$ cat src/rtl/pipe_stage_elastic_if.sv
// Valid/ready pipeline bus: opaque payload plus PC and exception sideband.
// master drives the entry and valid; slave returns ready.
interface pipe_stage_elastic_if #(
  parameter int DATA_W = 128,
  parameter int EXC_W  = 5
) ();
  logic              valid;
  logic              ready;
  logic [DATA_W-1:0] data;
  logic [31:0]       pc;
  logic              exc;
  logic [EXC_W-1:0]  exccode;
  logic [31:0]       badva;

  modport master (output valid, data, pc, exc, exccode, badva, input ready);
  modport slave  (input valid, data, pc, exc, exccode, badva, output ready);
endinterface

$ cat src/rtl/pipe_stage_elastic.sv
// Elastic valid/ready pipeline stage with flush and first-exception-wins merge.
// Define PIPE_STAGE_SKID_EN for a 2-entry skid buffer with a registered in-side ready.
module pipe_stage_elastic #(
  parameter int          DATA_W = 128,
  parameter int          EXC_W  = 5,
  parameter logic [31:0] RST_PC = 32'h0000_0000
) (
  input  logic                 clk,
  input  logic                 rst,
  input  logic                 flush_i,
  pipe_stage_elastic_if.slave  in_if,
  pipe_stage_elastic_if.master out_if,
  input  logic                 loc_exc_i,
  input  logic [EXC_W-1:0]     loc_exccode_i,
  input  logic [31:0]          loc_badva_i,
  output logic [1:0]           occupancy_o
);

  typedef struct packed {
    logic [DATA_W-1:0] data;
    logic [31:0]       pc;
    logic              exc;
    logic [EXC_W-1:0]  exccode;
    logic [31:0]       badva;
  } entry_t;

  localparam entry_t RST_ENTRY = '{data: '0, pc: RST_PC, exc: 1'b0, exccode: '0, badva: '0};

  entry_t main_q, main_d;
  logic   main_valid_q, main_valid_d;
  entry_t in_entry;
  logic   in_ready;
  logic   in_fire;
  logic   out_fire;
  logic   clear;

  // An earlier stage's exception is older, so it wins over the local one.
  always_comb begin
    in_entry      = '0;
    in_entry.data = in_if.data;
    in_entry.pc   = in_if.pc;
    if (in_if.exc) begin
      in_entry.exc     = 1'b1;
      in_entry.exccode = in_if.exccode;
      in_entry.badva   = in_if.badva;
    end else if (loc_exc_i) begin
      in_entry.exc     = 1'b1;
      in_entry.exccode = loc_exccode_i;
      in_entry.badva   = loc_badva_i;
    end else begin
      in_entry.exc     = 1'b0;
      in_entry.exccode = '0;
      in_entry.badva   = in_if.pc;
    end
  end

  assign clear    = !rst || flush_i;
  assign out_fire = main_valid_q && out_if.ready;
  assign in_fire  = in_if.valid && in_ready && !flush_i;

`ifdef PIPE_STAGE_SKID_EN
  entry_t skid_q, skid_d;
  logic   skid_valid_q, skid_valid_d;

  // Ready depends only on flops, so out_ready never reaches upstream combinationally.
  assign in_ready = rst && !skid_valid_q;

  always_comb begin
    main_d       = main_q;
    main_valid_d = main_valid_q;
    skid_d       = skid_q;
    skid_valid_d = skid_valid_q;
    if (skid_valid_q) begin
      if (out_fire) begin
        main_d       = skid_q;
        skid_valid_d = 1'b0;
      end
    end else if (in_fire) begin
      if (!main_valid_q || out_fire) begin
        main_d       = in_entry;
        main_valid_d = 1'b1;
      end else begin
        skid_d       = in_entry;
        skid_valid_d = 1'b1;
      end
    end else if (out_fire) begin
      main_valid_d = 1'b0;
    end
    if (clear) begin
      main_d       = RST_ENTRY;
      main_valid_d = 1'b0;
      skid_d       = RST_ENTRY;
      skid_valid_d = 1'b0;
    end
  end

  always_ff @(posedge clk) begin
    skid_q       <= skid_d;
    skid_valid_q <= skid_valid_d;
  end

  assign occupancy_o = {1'b0, main_valid_q} + {1'b0, skid_valid_q};
`else
  assign in_ready = rst && (!main_valid_q || out_if.ready);

  always_comb begin
    main_d       = main_q;
    main_valid_d = main_valid_q;
    if (in_fire) begin
      main_d       = in_entry;
      main_valid_d = 1'b1;
    end else if (out_fire) begin
      main_valid_d = 1'b0;
    end
    if (clear) begin
      main_d       = RST_ENTRY;
      main_valid_d = 1'b0;
    end
  end

  assign occupancy_o = {1'b0, main_valid_q};
`endif

  always_ff @(posedge clk) begin
    main_q       <= main_d;
    main_valid_q <= main_valid_d;
  end

  assign in_if.ready    = in_ready;
  assign out_if.valid   = main_valid_q;
  assign out_if.data    = main_q.data;
  assign out_if.pc      = main_q.pc;
  assign out_if.exc     = main_valid_q && main_q.exc;
  assign out_if.exccode = main_q.exccode;
  assign out_if.badva   = main_q.badva;

endmodule
$ cat src/flat_wrapper.sv
// flat-port wrapper written by rule: the top's interface ports become plain ports
module pipe_stage_elastic_flat 
#(
  parameter int          DATA_W = 128,
  parameter int          EXC_W  = 5,
  parameter logic [31:0] RST_PC = 32'h0000_0000
)
  (clk, rst, flush_i, loc_exc_i, loc_exccode_i, loc_badva_i, occupancy_o, in_if_valid, in_if_data, in_if_pc, in_if_exc, in_if_exccode, in_if_badva, in_if_ready, out_if_valid, out_if_data, out_if_pc, out_if_exc, out_if_exccode, out_if_badva, out_if_ready);
  pipe_stage_elastic_if #(.DATA_W(DATA_W), .EXC_W(EXC_W)) in_if_i ();
  pipe_stage_elastic_if #(.DATA_W(DATA_W), .EXC_W(EXC_W)) out_if_i ();
  input  logic clk;
  input  logic rst;
  input  logic flush_i;
  input  logic loc_exc_i;
  input  logic [EXC_W-1:0] loc_exccode_i;
  input  logic [31:0] loc_badva_i;
  output logic [1:0] occupancy_o;
  input wire logic [$bits(in_if_i.valid)-1:0] in_if_valid;
  input wire logic [$bits(in_if_i.data)-1:0] in_if_data;
  input wire logic [$bits(in_if_i.pc)-1:0] in_if_pc;
  input wire logic [$bits(in_if_i.exc)-1:0] in_if_exc;
  input wire logic [$bits(in_if_i.exccode)-1:0] in_if_exccode;
  input wire logic [$bits(in_if_i.badva)-1:0] in_if_badva;
  output wire logic [$bits(in_if_i.ready)-1:0] in_if_ready;
  output wire logic [$bits(out_if_i.valid)-1:0] out_if_valid;
  output wire logic [$bits(out_if_i.data)-1:0] out_if_data;
  output wire logic [$bits(out_if_i.pc)-1:0] out_if_pc;
  output wire logic [$bits(out_if_i.exc)-1:0] out_if_exc;
  output wire logic [$bits(out_if_i.exccode)-1:0] out_if_exccode;
  output wire logic [$bits(out_if_i.badva)-1:0] out_if_badva;
  input wire logic [$bits(out_if_i.ready)-1:0] out_if_ready;
  assign in_if_i.valid = in_if_valid;
  assign in_if_i.data = in_if_data;
  assign in_if_i.pc = in_if_pc;
  assign in_if_i.exc = in_if_exc;
  assign in_if_i.exccode = in_if_exccode;
  assign in_if_i.badva = in_if_badva;
  assign in_if_ready = in_if_i.ready;
  assign out_if_valid = out_if_i.valid;
  assign out_if_data = out_if_i.data;
  assign out_if_pc = out_if_i.pc;
  assign out_if_exc = out_if_i.exc;
  assign out_if_exccode = out_if_i.exccode;
  assign out_if_badva = out_if_i.badva;
  assign out_if_i.ready = out_if_ready;
  pipe_stage_elastic #(.DATA_W(DATA_W), .EXC_W(EXC_W), .RST_PC(RST_PC)) u_core (.clk(clk), .rst(rst), .flush_i(flush_i), .in_if(in_if_i), .out_if(out_if_i), .loc_exc_i(loc_exc_i), .loc_exccode_i(loc_exccode_i), .loc_badva_i(loc_badva_i), .occupancy_o(occupancy_o));
endmodule
$ cat config.mk
export PLATFORM = asap7
export DESIGN_NAME = pipe_stage_elastic_flat
export DESIGN_NICKNAME = d
export VERILOG_FILES = /design/src/rtl/pipe_stage_elastic_if.sv /design/src/rtl/pipe_stage_elastic.sv /design/src/flat_wrapper.sv
export SDC_FILE = /design/constraint.sdc
export NUM_CORES = 1
export LEC_CHECK = 0
export BUFFER_PORTS_ARGS = -buffer_cell BUFx2_ASAP7_75t_R
export CORE_UTILIZATION = 46
export CORNER = BC
export CTS_CLUSTER_SIZE = 30
export DETAILED_ROUTE_END_ITERATION = 8
export GPL_ROUTABILITY_DRIVEN = 0
export PLACE_DENSITY = 0.84
export SYNTH_ARGS = -nofsm -noshare
export SYNTH_HDL_FRONTEND = slang
export SYNTH_SLANG_ARGS = --single-unit
$ cat constraint.sdc
# times in ps, capacitances in fF
create_clock -name clk -period 530 [get_ports clk]
set_clock_uncertainty 20 [all_clocks]
set_input_delay 106 -clock clk [delete_from_list [all_inputs] [get_ports clk]]
set_output_delay 106 -clock clk [all_outputs]
set_load 2 [all_outputs]
* After elaboration in Yosys (flattened, before gate mapping)
Cells that the tools add are included.
** Word-level totals
- Logic and storage cells :: 21
- Register bits after elaboration :: 199
- Input bits :: 241
- Output and inout port bits :: 202
** Cells by class
- Mux-type cells :: 4
- Reductions and logical operators :: 11
** Operators by type and width (number)
- 2-to-1 mux 38 bit :: 2
- logical AND 1 bit :: 5
- logical NOT 1 bit :: 3
- logical OR 1 bit :: 2
- 2-to-1 mux 1 bit :: 2
- nonzero test 2 bit :: 1

* Depth between registers and ports, before layout
Gate-level depths: netlist (run 1).
- Depth after elaboration :: 6
- Depth in mapped cells :: 6
- Depth with buffers taken out :: 3

* Worst setup path before layout (run 1)
No wires, ideal clock.
- Kind :: in2out
- From :: input port rst
- To :: output port in_if_ready
- Arrival time :: 150.7 ps
- Data required time :: 404.0 ps
- Slack :: 253.3 ps
- Buffers on the path :: 1
- Stages :: 3
- Cells stage by stage :: BUFx2 INVx1 NOR2x1
** On the way
- Word-level cells in the longest chain between the ends :: 1
** RTL lines
- start, declared :: RTL line flat_wrapper.sv:12 : input logic rst;
- logical AND 1 bit :: RTL line pipe_stage_elastic.sv:104 : assign in_ready = rst && (!main_valid_q || out_if.ready);
- end, declared :: RTL line flat_wrapper.sv:24 : output wire logic [$bits(in_if_i.ready)-1:0] in_if_ready;
No other way between the ends.

* Worst setup path in the final report (run 1)
Same ends and word-level chain as after synthesis.

==> reports/results.tsv, run 1 <==
stage	metric	value	unit
finish	final_common_cell	BUFx2	
setup_path	crit_path_end_kind	output pin	
detailed_routing	post-route-drc-count	0	
floorplanning	dieArea	388	um^2
sta	max_freq	2.95	GHz
place	dpl_cell_area	158	um^2
setup_path	timing.rr.start	u_core.out_if.valid	
synthesis	synth_comb_area_leader	buffers and inverters	
synthesis	synth_nets	1459	
synthesis	synth_adder_area_share	0	%
sta	slew_headroom	10.1	%
setup_path	critPathKind	in2out	
clock_tree	htree_levels	4	
synthesis	synth-compound-area-share	21.5	%
setup_path	rrSetupSlack	216	ps
clock_tree	cts_resized	0	
clock_tree	path_clk_slew	18	ps
floorplanning	die_y	19.7	um
sta	final_max_slew_viol_count	0	
grt	grt_pass1_vias	10300	
clock_tree	cts_root_buffer	BUFx4	
floorplanning	die_w	19.7	um
power_and_ir_drop	totalPowerFinal	1.28	mW
sta	worst_pin_slew	288	ps
grt	grt_max_degree	128	
sta	final.setup.tns	0	ps
floorplanning	start_util	46.5	%
detailed_routing	wl_m2	1210	um
detailed_routing	via_per_inst	7.30	
synthesis	synth_cell_types	20	
status	outcome	finished clean	
synthesis	ys_warn_count	1	
sta	finalSetupViolations	0	
finish	final_cell_mix	440 x BUFx2, 202 x INVx1, 199 x DFFHQNx1	
synthesis	yosys.area_share.xor_xnor	0	%
power_and_ir_drop	powerDensity	7720	mW/mm^2
finish	layout.nets	1627	
grt	gr-usage-m3	19.0	%
finish	drive_above_1_share	42.7	%
synthesis	synth-simple-area-share	16.0	%
clock_tree	clock_latency	66	ps
sta	setup_slack	191	ps
worst_hold_path	hp-class	in2reg	
setup_path	cp_data_arrival_time	213	ps
detailed_routing	dr_wl_m3	1510	um
synthesis	synth_seq_cells	199	
grt	grt.busiest_layer	M2	
synthesis	syn_area_per_cell	0.118	um^2
power_and_ir_drop	leakagePower	103	nW
floorplanning	core-area	310	um^2
setup_path	rr_worst_depth	4	
setup_path	required	404	ps
clock_tree	cts-hold-fix-buffers	0	
worst_hold_path	worstHoldStart	in_if_data[84]	
detailed_routing	initialDrtViolationCount	404	
clock_tree	cts_sinks	199	
power_and_ir_drop	irDropWorstVdd	2.86	mV
floorplanning	rows	65	
worst_hold_path	whs_endpoint	u_core.out_if.data[84]	
finish	final_area	165	um^2
place	dpl.hpwl	2580	um
floorplanning	ios	443	
sta	finalCriticalPeriod	339	ps
grt	grt_pass1_wl	5400	um
setup_path	r2r-end	u_core.out_if.data[94]	
clock_tree	cts_tree	built	
finish	synthToLayoutAreaGrowth	14.7	%
setup_path	start_kind	input port	
synthesis	synth_cells	1218	
finish	antennaDiodeCount	0	
sta	fin_crit_sh	64.0	%
clock_tree	cts_setup_buffers	0	
place	dpl_worst_slack	173	ps
clock_tree	clk_path_buf_depth	2	
grt	grtUsageTotal	10.9	%
setup_path	cp_max_fo	74	
synthesis	synth_seq_area_share	40.3	%
synthesis	syn_area	144	um^2
grt	overflow	0	
flow_run	cap_violations	0	
detailed_routing	postRouteAntennaNets	0	
detailed_routing	wirelength	3610	um
detailed_routing	dr.pass1.iters	4	
detailed_routing	wl_m4	641	um
place	io_buffers	441	
grt	use_m2	22.7	%
worst_hold_path	holdPathStages	2	
detailed_routing	wl_per_cell	2.36	um
grt	grt_use_m4	7.51	%
sta	finalHoldViolations	0	
clock_tree	cts_buffers	17	
detailed_routing	via_count	11200	
sta	rsz0062_at_grt	false	
==> synth_stat cells <==
library cell    n  area [um^2]
AND2x2         33         2.89
AND3x1         33         2.89
AND4x1        160         16.3
AO211x2        32         7.46
AO21x1        165         14.4
AO32x1         32         3.73
BUFx12f         1        0.262
BUFx2         292         21.3
BUFx6f         11         1.60
DFFHQNx1      199         58.0
INVx1         202         8.84
INVx2           1       0.0583
NAND2x1         5        0.437
NOR2x1          3        0.262
OA211x2        38         4.43
OA21x2          7        0.714
OAI21x1         1        0.117
OR3x1           1       0.0875
OR5x1           1        0.117
TIELOx1         1       0.0437
==> how the worst max path moves through the flow <==
stage / start / to / depth (start not counted)
2_1_floorplan: rst / in_if_ready / 3
3_3_place_gp: rst / u_core.out_if.data[12] / 4
3_5_place_dp: out_if_ready / u_core.out_if.data[94] / 5
4_1_cts: rst / in_if_ready / 4
5_1_grt: rst / in_if_ready / 4
6_report: rst / in_if_ready / 4
==> metal layers <==
metal  vias up  part of all wire, %
M7           -                    0
M6           0                0.028
M5           2                  7.0
M4         233                   18
M3        1016                   42
M2        5656                   33
M1        4258                    -
==> layout make-up <==
| class | count | area, um^2 |
|---|---|---|
| clock buffers | 18 | 3.81 |
| clock inverters | 14 | 2.92 |
| fillers | 1491 | 145 |
| inverters | 203 | 8.91 |
| multi-input cells | 511 | 54.0 |
| flip-flops and latches | 199 | 58.0 |
| well taps | 130 | 3.79 |
| tie cells | 1 | 0.0437 |
| repair buffers | 453 | 33.6 |
==> kinds of logic after synthesis <==
logic type	Yosys count
compound gates	275
buf+inv	507
flops	199
other cells	1
simple gates	236
==> stage by stage <==
| stage | hold WS [ps] | instances | util [%] |
|---|---|---|---|
| finish | 30.4 | 1529 | 53.3 |
| global route | 25.6 | 1529 | 53.3 |
| CTS | 27.9 | 1529 | 53.3 |
| detailed placement | 32.2 | 1497 | 51.1 |
| global placement | 31.9 | 1497 | 51.1 |
| floorplan | 31.1 | 1218 | - |
==> flip-flops by register name (all words and copies together), names as in the netlist <==
signal,cells
u_core.out_if.valid,1
u_core.out_if.data,128
u_core.out_if.badva,32
u_core.out_if.pc,32
u_core.main_q,1
u_core.out_if.exccode,5
==> power breakdown <==
part	switching [mW]	internal, mW	leakage, nW
registers	0.00626	0.591	32.6
logic	0.101	0.0906	65.4
clock network	0.255	0.231	5.20
==> worst max-delay path, stage by stage <==
cell,delay (ps)
BUFx3,41
INVx1,30
NOR2x1,13
BUFx2,17
No activity file was read; power rests on OpenSTA's default activity.
==> inputs of run 2 (changes only) <==
- PLACE_DENSITY: 0.84 -> 0.87
- clock period: 530 -> 270 ps (I/O delays scaled with it)
==> run 2 against run 1 <==
Final area up 17%. Final cell count up 24%. Clock power grew 92%. Utilization is 9.0 points higher. Largest power group unchanged. Highest routed layer unchanged.
==> reports/results.tsv, run 2 (synthesis gave the netlist of run 1 again) <==
stage	metric	value	unit	change
place	io_buffers	441		unchanged
power_and_ir_drop	power_frac_comb	19.4	%	+4.4 points
detailed_routing	wirelength	4550	um	+26%
sta	max_freq	4.15	GHz	
detailed_routing	post-route-drc-count	0		unchanged
power_and_ir_drop	switching_share	29.7	%	+1.2 points
floorplanning	rows	65		unchanged
power_and_ir_drop	powerDensity	13500	mW/mm^2	+75%
setup_path	cp_data_arrival_time	279	ps	+66 ps
finish	final_cell_mix	786 x BUFx2, 202 x INVx1, 199 x DFFHQNx1		
sta	finalHoldViolations	0		unchanged
sta	slew_headroom	48.3	%	+38 points
clock_tree	cts-hold-fix-buffers	312		+312
setup_path	rrSetupSlack	29	ps	-187 ps
floorplanning	die_y	19.7	um	unchanged
clock_tree	cts_sinks	199		unchanged
sta	finalCriticalPeriod	241	ps	
worst_hold_path	whs_endpoint	u_core.out_if.data[95]		
clock_tree	clk_path_buf_depth	2		unchanged
worst_hold_path	holdPathStages	4		+2
detailed_routing	wl_m4	761	um	+19%
power_and_ir_drop	p_int	1.84	mW	+100%
detailed_routing	wl_per_cell	2.40	um	+1.6%
clock_tree	cts_root_buffer	BUFx4		
detailed_routing	postRouteAntennaNets	0		unchanged
grt	grt_pass1_wl	6620	um	+23%
grt	grt_max_degree	74		-42%
clock_tree	htree_levels	4		unchanged
finish	fillers	1147		-23%
power_and_ir_drop	leakagePower	120	nW	+17%
detailed_routing	wl_m2	1310	um	+8.5%
finish	final_core_util	62.3	%	+9.0 points
sta	setup_slack	29.2	ps	-161 ps
place	dpl_worst_slack	34.8	ps	-139 ps
detailed_routing	via_count	13600		+21%
finish	antennaDiodeCount	0		unchanged
setup_path	crit_path_end_kind	flip-flop		
finish	final_common_cell	BUFx2		
finish	drive_above_1_share	54.6	%	+12 points
sta	final.setup.tns	0	ps	unchanged
setup_path	critPathKind	reg2reg		
grt	overflow	0		unchanged
detailed_routing	via_per_inst	7.16		-2.0%
finish	layout.nets	1993		+22%
sta	rsz0062_at_grt	false		
floorplanning	core-area	310	um^2	unchanged
clock_tree	path_clk_slew	18	ps	about the same
floorplanning	dieArea	388	um^2	unchanged
finish	synthToLayoutAreaGrowth	34.0	%	
clock_tree	clock_latency	65	ps	about the same
detailed_routing	dr_wl_m3	2180	um	+44%
detailed_routing	initialDrtViolationCount	330		-18%
setup_path	rr_worst_depth	5		+1
setup_path	required	308	ps	-96 ps
place	dpl.hpwl	2750	um	+6.4%
sta	final_max_slew_viol_count	0		unchanged
clock_tree	cts_tree	built		
grt	grtUsageTotal	13.4	%	+2.5 points
worst_hold_path	hp-class	in2reg		
power_and_ir_drop	p_clk_share	35.7	%	-2.4 points
detailed_routing	dr.pass1.iters	4		unchanged
status	outcome	finished clean		
setup_path	cp_max_fo	73		-1.4%
setup_path	r2r-end	u_core.out_if.data[78]		
floorplanning	start_util	46.5	%	unchanged
power_and_ir_drop	seqPwrFrac	44.9	%	-1.9 points
clock_tree	cts_buffers	17		unchanged
finish	largest_reg_flops	128		unchanged
sta	fin_crit_sh	89.2	%	
sta	worst_pin_slew	166	ps	-122 ps
setup_path	start_kind	flip-flop		
sta	finalSetupViolations	0		unchanged
clock_tree	cts_setup_buffers	0		unchanged
power_and_ir_drop	switchingPower	0.776	mW	+110%
flow_run	cap_violations	0		unchanged
floorplanning	die_w	19.7	um	unchanged
floorplanning	ios	443		unchanged
grt	grt_pass1_vias	12700		+23%
power_and_ir_drop	irDropWorstVdd	6.11	mV	+110%
setup_path	timing.rr.start	u_core.out_if.valid		
worst_hold_path	worstHoldStart	in_if_data[95]		
clock_tree	cts_resized	0		unchanged
[run 2: cell types whose count changed in the layout (fill, tap and decap cells not counted), moves of 4 or more]
cell | previous run | this run
BUFx3 | 6 | 19
INVx5 | 0 | 4
INVx6 | 4 | 0
BUFx2 | 440 | 786
BUFx6f | 7 | 13
[run 2: layout make-up]
cell class	count	area (um^2)	area share (%)
repair buffers	819	61.3	31.8
flip-flops and latches	199	58.0	30.1
multi-input cells	511	54.0	28.0
inverters	203	8.91	4.61
well taps	130	3.79	1.96
clock inverters	15	3.59	1.86
clock buffers	17	3.37	1.74
tie cells	1	0.0437	0.0227
[run 2: metal layers]
layer / global-route usage [%] / part of all wire, % / vias to the layer above
M1: - / - / 4990
M4: 7.39 / 17 / 291
M3: 27.3 / 48 / 1433
M6: 0 / 0.066 / 0
M2: 25.3 / 29 / 6844
M7: 0 / 0 / -
M5: 5.86 / 6.5 / 6
[run 2: how the worst max path moves through the flow]
stage | cells after the start | start | to
floorplan | 5 | u_core.out_if.valid | u_core.out_if.data[100]
global route | 3 | u_core.out_if.valid | in_if_ready
finish | 5 | u_core.out_if.valid | u_core.out_if.data[78]
global placement | 5 | flush_i | u_core.out_if.data[14]
detailed placement | 5 | flush_i | u_core.out_if.data[14]
CTS | 3 | u_core.out_if.valid | in_if_ready
[run 2: through the flow]
step / cells / hold WS, ps / power [mW] / area, um^2
final: 1895 / 2.86 / 2.62 / 193
after global placement: 1517 / 31.9 / 1.59 / 161
after floorplan: 1218 / 31.1 / 1.49 / 144
after detailed placement: 1517 / 32.0 / 1.60 / 161
after global routing: 1895 / -0.667 / 2.67 / 193
after CTS: 1861 / -18.6 / 2.59 / 191
[run 2: worst max-delay path, cell delays in order (launching register included)]
cell and delay, ps:
DFFHQNx1 52, OAI21x1 26, BUFx24 26, AND4x1 30, AO21x1 13, BUFx2 14
[run 2: power groups by stage]
stage / Sequential (mW) / Combinational [mW] / Clock (mW)
2_1_floorplan: 1.21 / 0.279 / 0
3_3_place_gp: 1.21 / 0.381 / 0
3_5_place_dp: 1.21 / 0.385 / 0
4_1_cts: 1.17 / 0.485 / 0.934
5_1_grt: 1.17 / 0.523 / 0.969
6_report: 1.17 / 0.509 / 0.934
==> inputs of run 3 (changes only) <==
- PLACE_DENSITY: 0.87 -> 0.84
- clock period: 270 -> 300 ps (I/O delays scaled with it)
==> run 3 against run 2 <==
Hold slack better by 2.4 ps. Global-route usage is 0.30 points lower. Clock power is 7.9% lower. Die area stayed put. Sequential power is 9% lower. Combinational power is 13% lower. Routed wire length is 4.8% lower. Final area is 1.2% lower. Critical path depth is 2 lower. Non-clock buffer count is 27 lower. Highest routed layer is now M5.
==> reports/results.tsv, run 3 (synthesis gave the netlist of run 1 again) <==
stage	metric	value	unit	change
floorplanning	die_w	19.7	um	unchanged
power_and_ir_drop	switching_share	28.7	%	-1.0 points
clock_tree	cts_setup_buffers	0		unchanged
finish	final-seq-area	58.0	um^2	unchanged
power_and_ir_drop	irDropWorstVdd	4.35	mV	-29%
setup_path	critPathKind	reg2out		
detailed_routing	wl_per_cell	2.32	um	-3.5%
detailed_routing	post-route-drc-count	0		unchanged
power_and_ir_drop	powerDensity	12400	mW/mm^2	-8.6%
clock_tree	cts_tree	built		
power_and_ir_drop	p_clk_share	36.4	%	+0.7 points
detailed_routing	postRouteAntennaNets	0		unchanged
sta	fin_crit_sh	81.6	%	
worst_hold_path	holdPathStages	3		-1
finish	multi_input_area	54.0	um^2	unchanged
clock_tree	cts_buffers	17		unchanged
grt	grt_pass1_wl	6510	um	-1.7%
setup_path	crit_path_end_kind	output pin		
setup_path	r2r-end	u_core.out_if.data[44]		
finish	drive_above_1_share	53.9	%	-0.71 points
place	dpl.hpwl	2690	um	-2.2%
grt	grt_use_m4	7.90	%	+0.51 points
detailed_routing	initialDrtViolationCount	486		+47%
detailed_routing	wirelength	4330	um	-4.8%
clock_tree	clock_latency	66	ps	about the same
worst_hold_path	whs_endpoint	u_core.out_if.pc[14]		
detailed_routing	dr.pass1.iters	4		unchanged
setup_path	required	220	ps	-88 ps
grt	grt.busiest_layer	M3		
setup_path	cp_max_fo	5		-93%
sta	max_freq	4.09	GHz	
power_and_ir_drop	seqPwrFrac	44.7	%	-0.2 points
finish	layout.nets	1966		-1.4%
sta	finalCriticalPeriod	245	ps	
finish	fillers	1221		+6.5%
sta	final.setup.tns	0	ps	unchanged
floorplanning	rows	65		unchanged
finish	final_common_cell	BUFx2		
setup_path	crit_slowest_cell	DFFHQNx1		
detailed_routing	via_per_inst	7.09		-1.0%
grt	grt_pass1_vias	12500		-2.1%
grt	grtUsageTotal	13.1	%	-0.30 points
sta	final_max_slew_viol_count	0		unchanged
grt	use_m2	25.7	%	+0.38 points
finish	antennaDiodeCount	0		unchanged
finish	largest_reg_flops	128		unchanged
clock_tree	cts_sinks	199		unchanged
clock_tree	path_clk_slew	15	ps	-2 ps
clock_tree	cts_resized	0		unchanged
setup_path	start_kind	flip-flop		
floorplanning	dieArea	388	um^2	unchanged
grt	grt_max_degree	78		+5.4%
sta	finalSetupViolations	0		unchanged
finish	synthToLayoutAreaGrowth	32.4	%	
flow_run	cap_violations	0		unchanged
clock_tree	clk_path_buf_depth	2		unchanged
setup_path	timing.rr.start	u_core.out_if.valid		
power_and_ir_drop	power_frac_comb	18.8	%	-0.6 points
floorplanning	start_util	46.5	%	unchanged
floorplanning	ios	443		unchanged
detailed_routing	via_count	13200		-2.4%
sta	rsz0062_at_grt	false		
sta	finalHoldViolations	0		unchanged
finish	final_cell_mix	760 x BUFx2, 202 x INVx1, 199 x DFFHQNx1		
floorplanning	core-area	310	um^2	unchanged
power_and_ir_drop	leakagePower	119	nW	-1.2%
power_and_ir_drop	p_int	1.68	mW	-8.4%
setup_path	crit_chain	NOR2x1, NOR2x1, BUFx2		
setup_path	rr_worst_depth	5		unchanged
setup_path	cp_slowest_stage_delay	53	ps	about the same
worst_hold_path	hp-class	in2reg		
power_and_ir_drop	switchingPower	0.677	mW	-13%
place	io_buffers	441		unchanged
clock_tree	htree_levels	4		unchanged
grt	gr-usage-m3	26.3	%	-0.98 points
floorplanning	die_y	19.7	um	unchanged
status	outcome	finished clean		
power_and_ir_drop	totalPowerFinal	2.36	mW	-9.7%
setup_path	cp_data_arrival_time	165	ps	-114 ps
grt	overflow	0		unchanged
setup_path	rrSetupSlack	74	ps	+44 ps
worst_hold_path	worstHoldStart	in_if_pc[14]		
clock_tree	cts_root_buffer	BUFx4		
setup_path	path_common_cell	NOR2x1		
sta	worst_pin_slew	146	ps	-19.4 ps
sta	slew_headroom	54.3	%	+6.1 points
## run 3: timing repair
action	in CTS	in global routing
hold buffers	310	10
hold endpoints to repair	161	7
endpoints found under the setup margin	0	0
## run 3: power groups by stage
stage | Combinational (mW) | Clock (mW) | Sequential [mW]
2_1_floorplan | 0.251 | 0 | 1.09
3_3_place_gp | 0.342 | 0 | 1.09
3_5_place_dp | 0.344 | 0 | 1.09
4_1_cts | 0.434 | 0.863 | 1.06
5_1_grt | 0.460 | 0.893 | 1.06
6_report | 0.445 | 0.860 | 1.06
## run 3: critical path, delay by kind of cell, from the launching register on
kind	cells	cell delay, ps
DFF	1	53
and+or+nand+nor	2	29
buffers and inverters	1	16
## run 3: layout make-up
| type | count | area share (%) |
|---|---|---|
| clock buffer | 18 | 2.00 |
| timing repair buffer | 792 | 30.9 |
| clock inverter | 14 | 1.66 |
| inverter | 203 | 4.67 |
| tie | 1 | 0.0229 |
| tap | 130 | 1.99 |
| multi-input combinational | 511 | 28.3 |
| sequential | 199 | 30.4 |
## run 3: per-layer routing
metal | vias up | part of all wire [%] | wire length [um]
M3 | 1430 | 47 | 2030
M6 | 0 | 0 | 0
M2 | 6608 | 29 | 1260
M5 | 0 | 5.2 | 227
M1 | 4936 | - | -
M4 | 262 | 19 | 805
M7 | - | 0 | 0
## run 3: how the worst max path moves through the flow
stage,from,endpoint,cells past startpoint
3_3_place_gp,rst,u_core.out_if.badva[21],4
5_1_grt,u_core.out_if.valid,in_if_ready,3
3_5_place_dp,rst,u_core.out_if.badva[31],4
6_report,u_core.out_if.valid,in_if_ready,3
4_1_cts,u_core.out_if.valid,in_if_ready,3
2_1_floorplan,rst,u_core.out_if.data[10],5
## run 3: through the flow
stage               cells  util (%)  setup WS, ps  instance area [um^2]  hold WS [ps]
floorplan            1218         -           105                   144          31.1
global placement     1516      51.8          36.8                   160          32.0
detailed placement   1516      51.8          37.0                   160          32.0
CTS                  1858      61.3          51.8                   190         -12.3
global route         1868      61.5          46.3                   191         0.127
finish               1868      61.5          55.3                   191          5.29
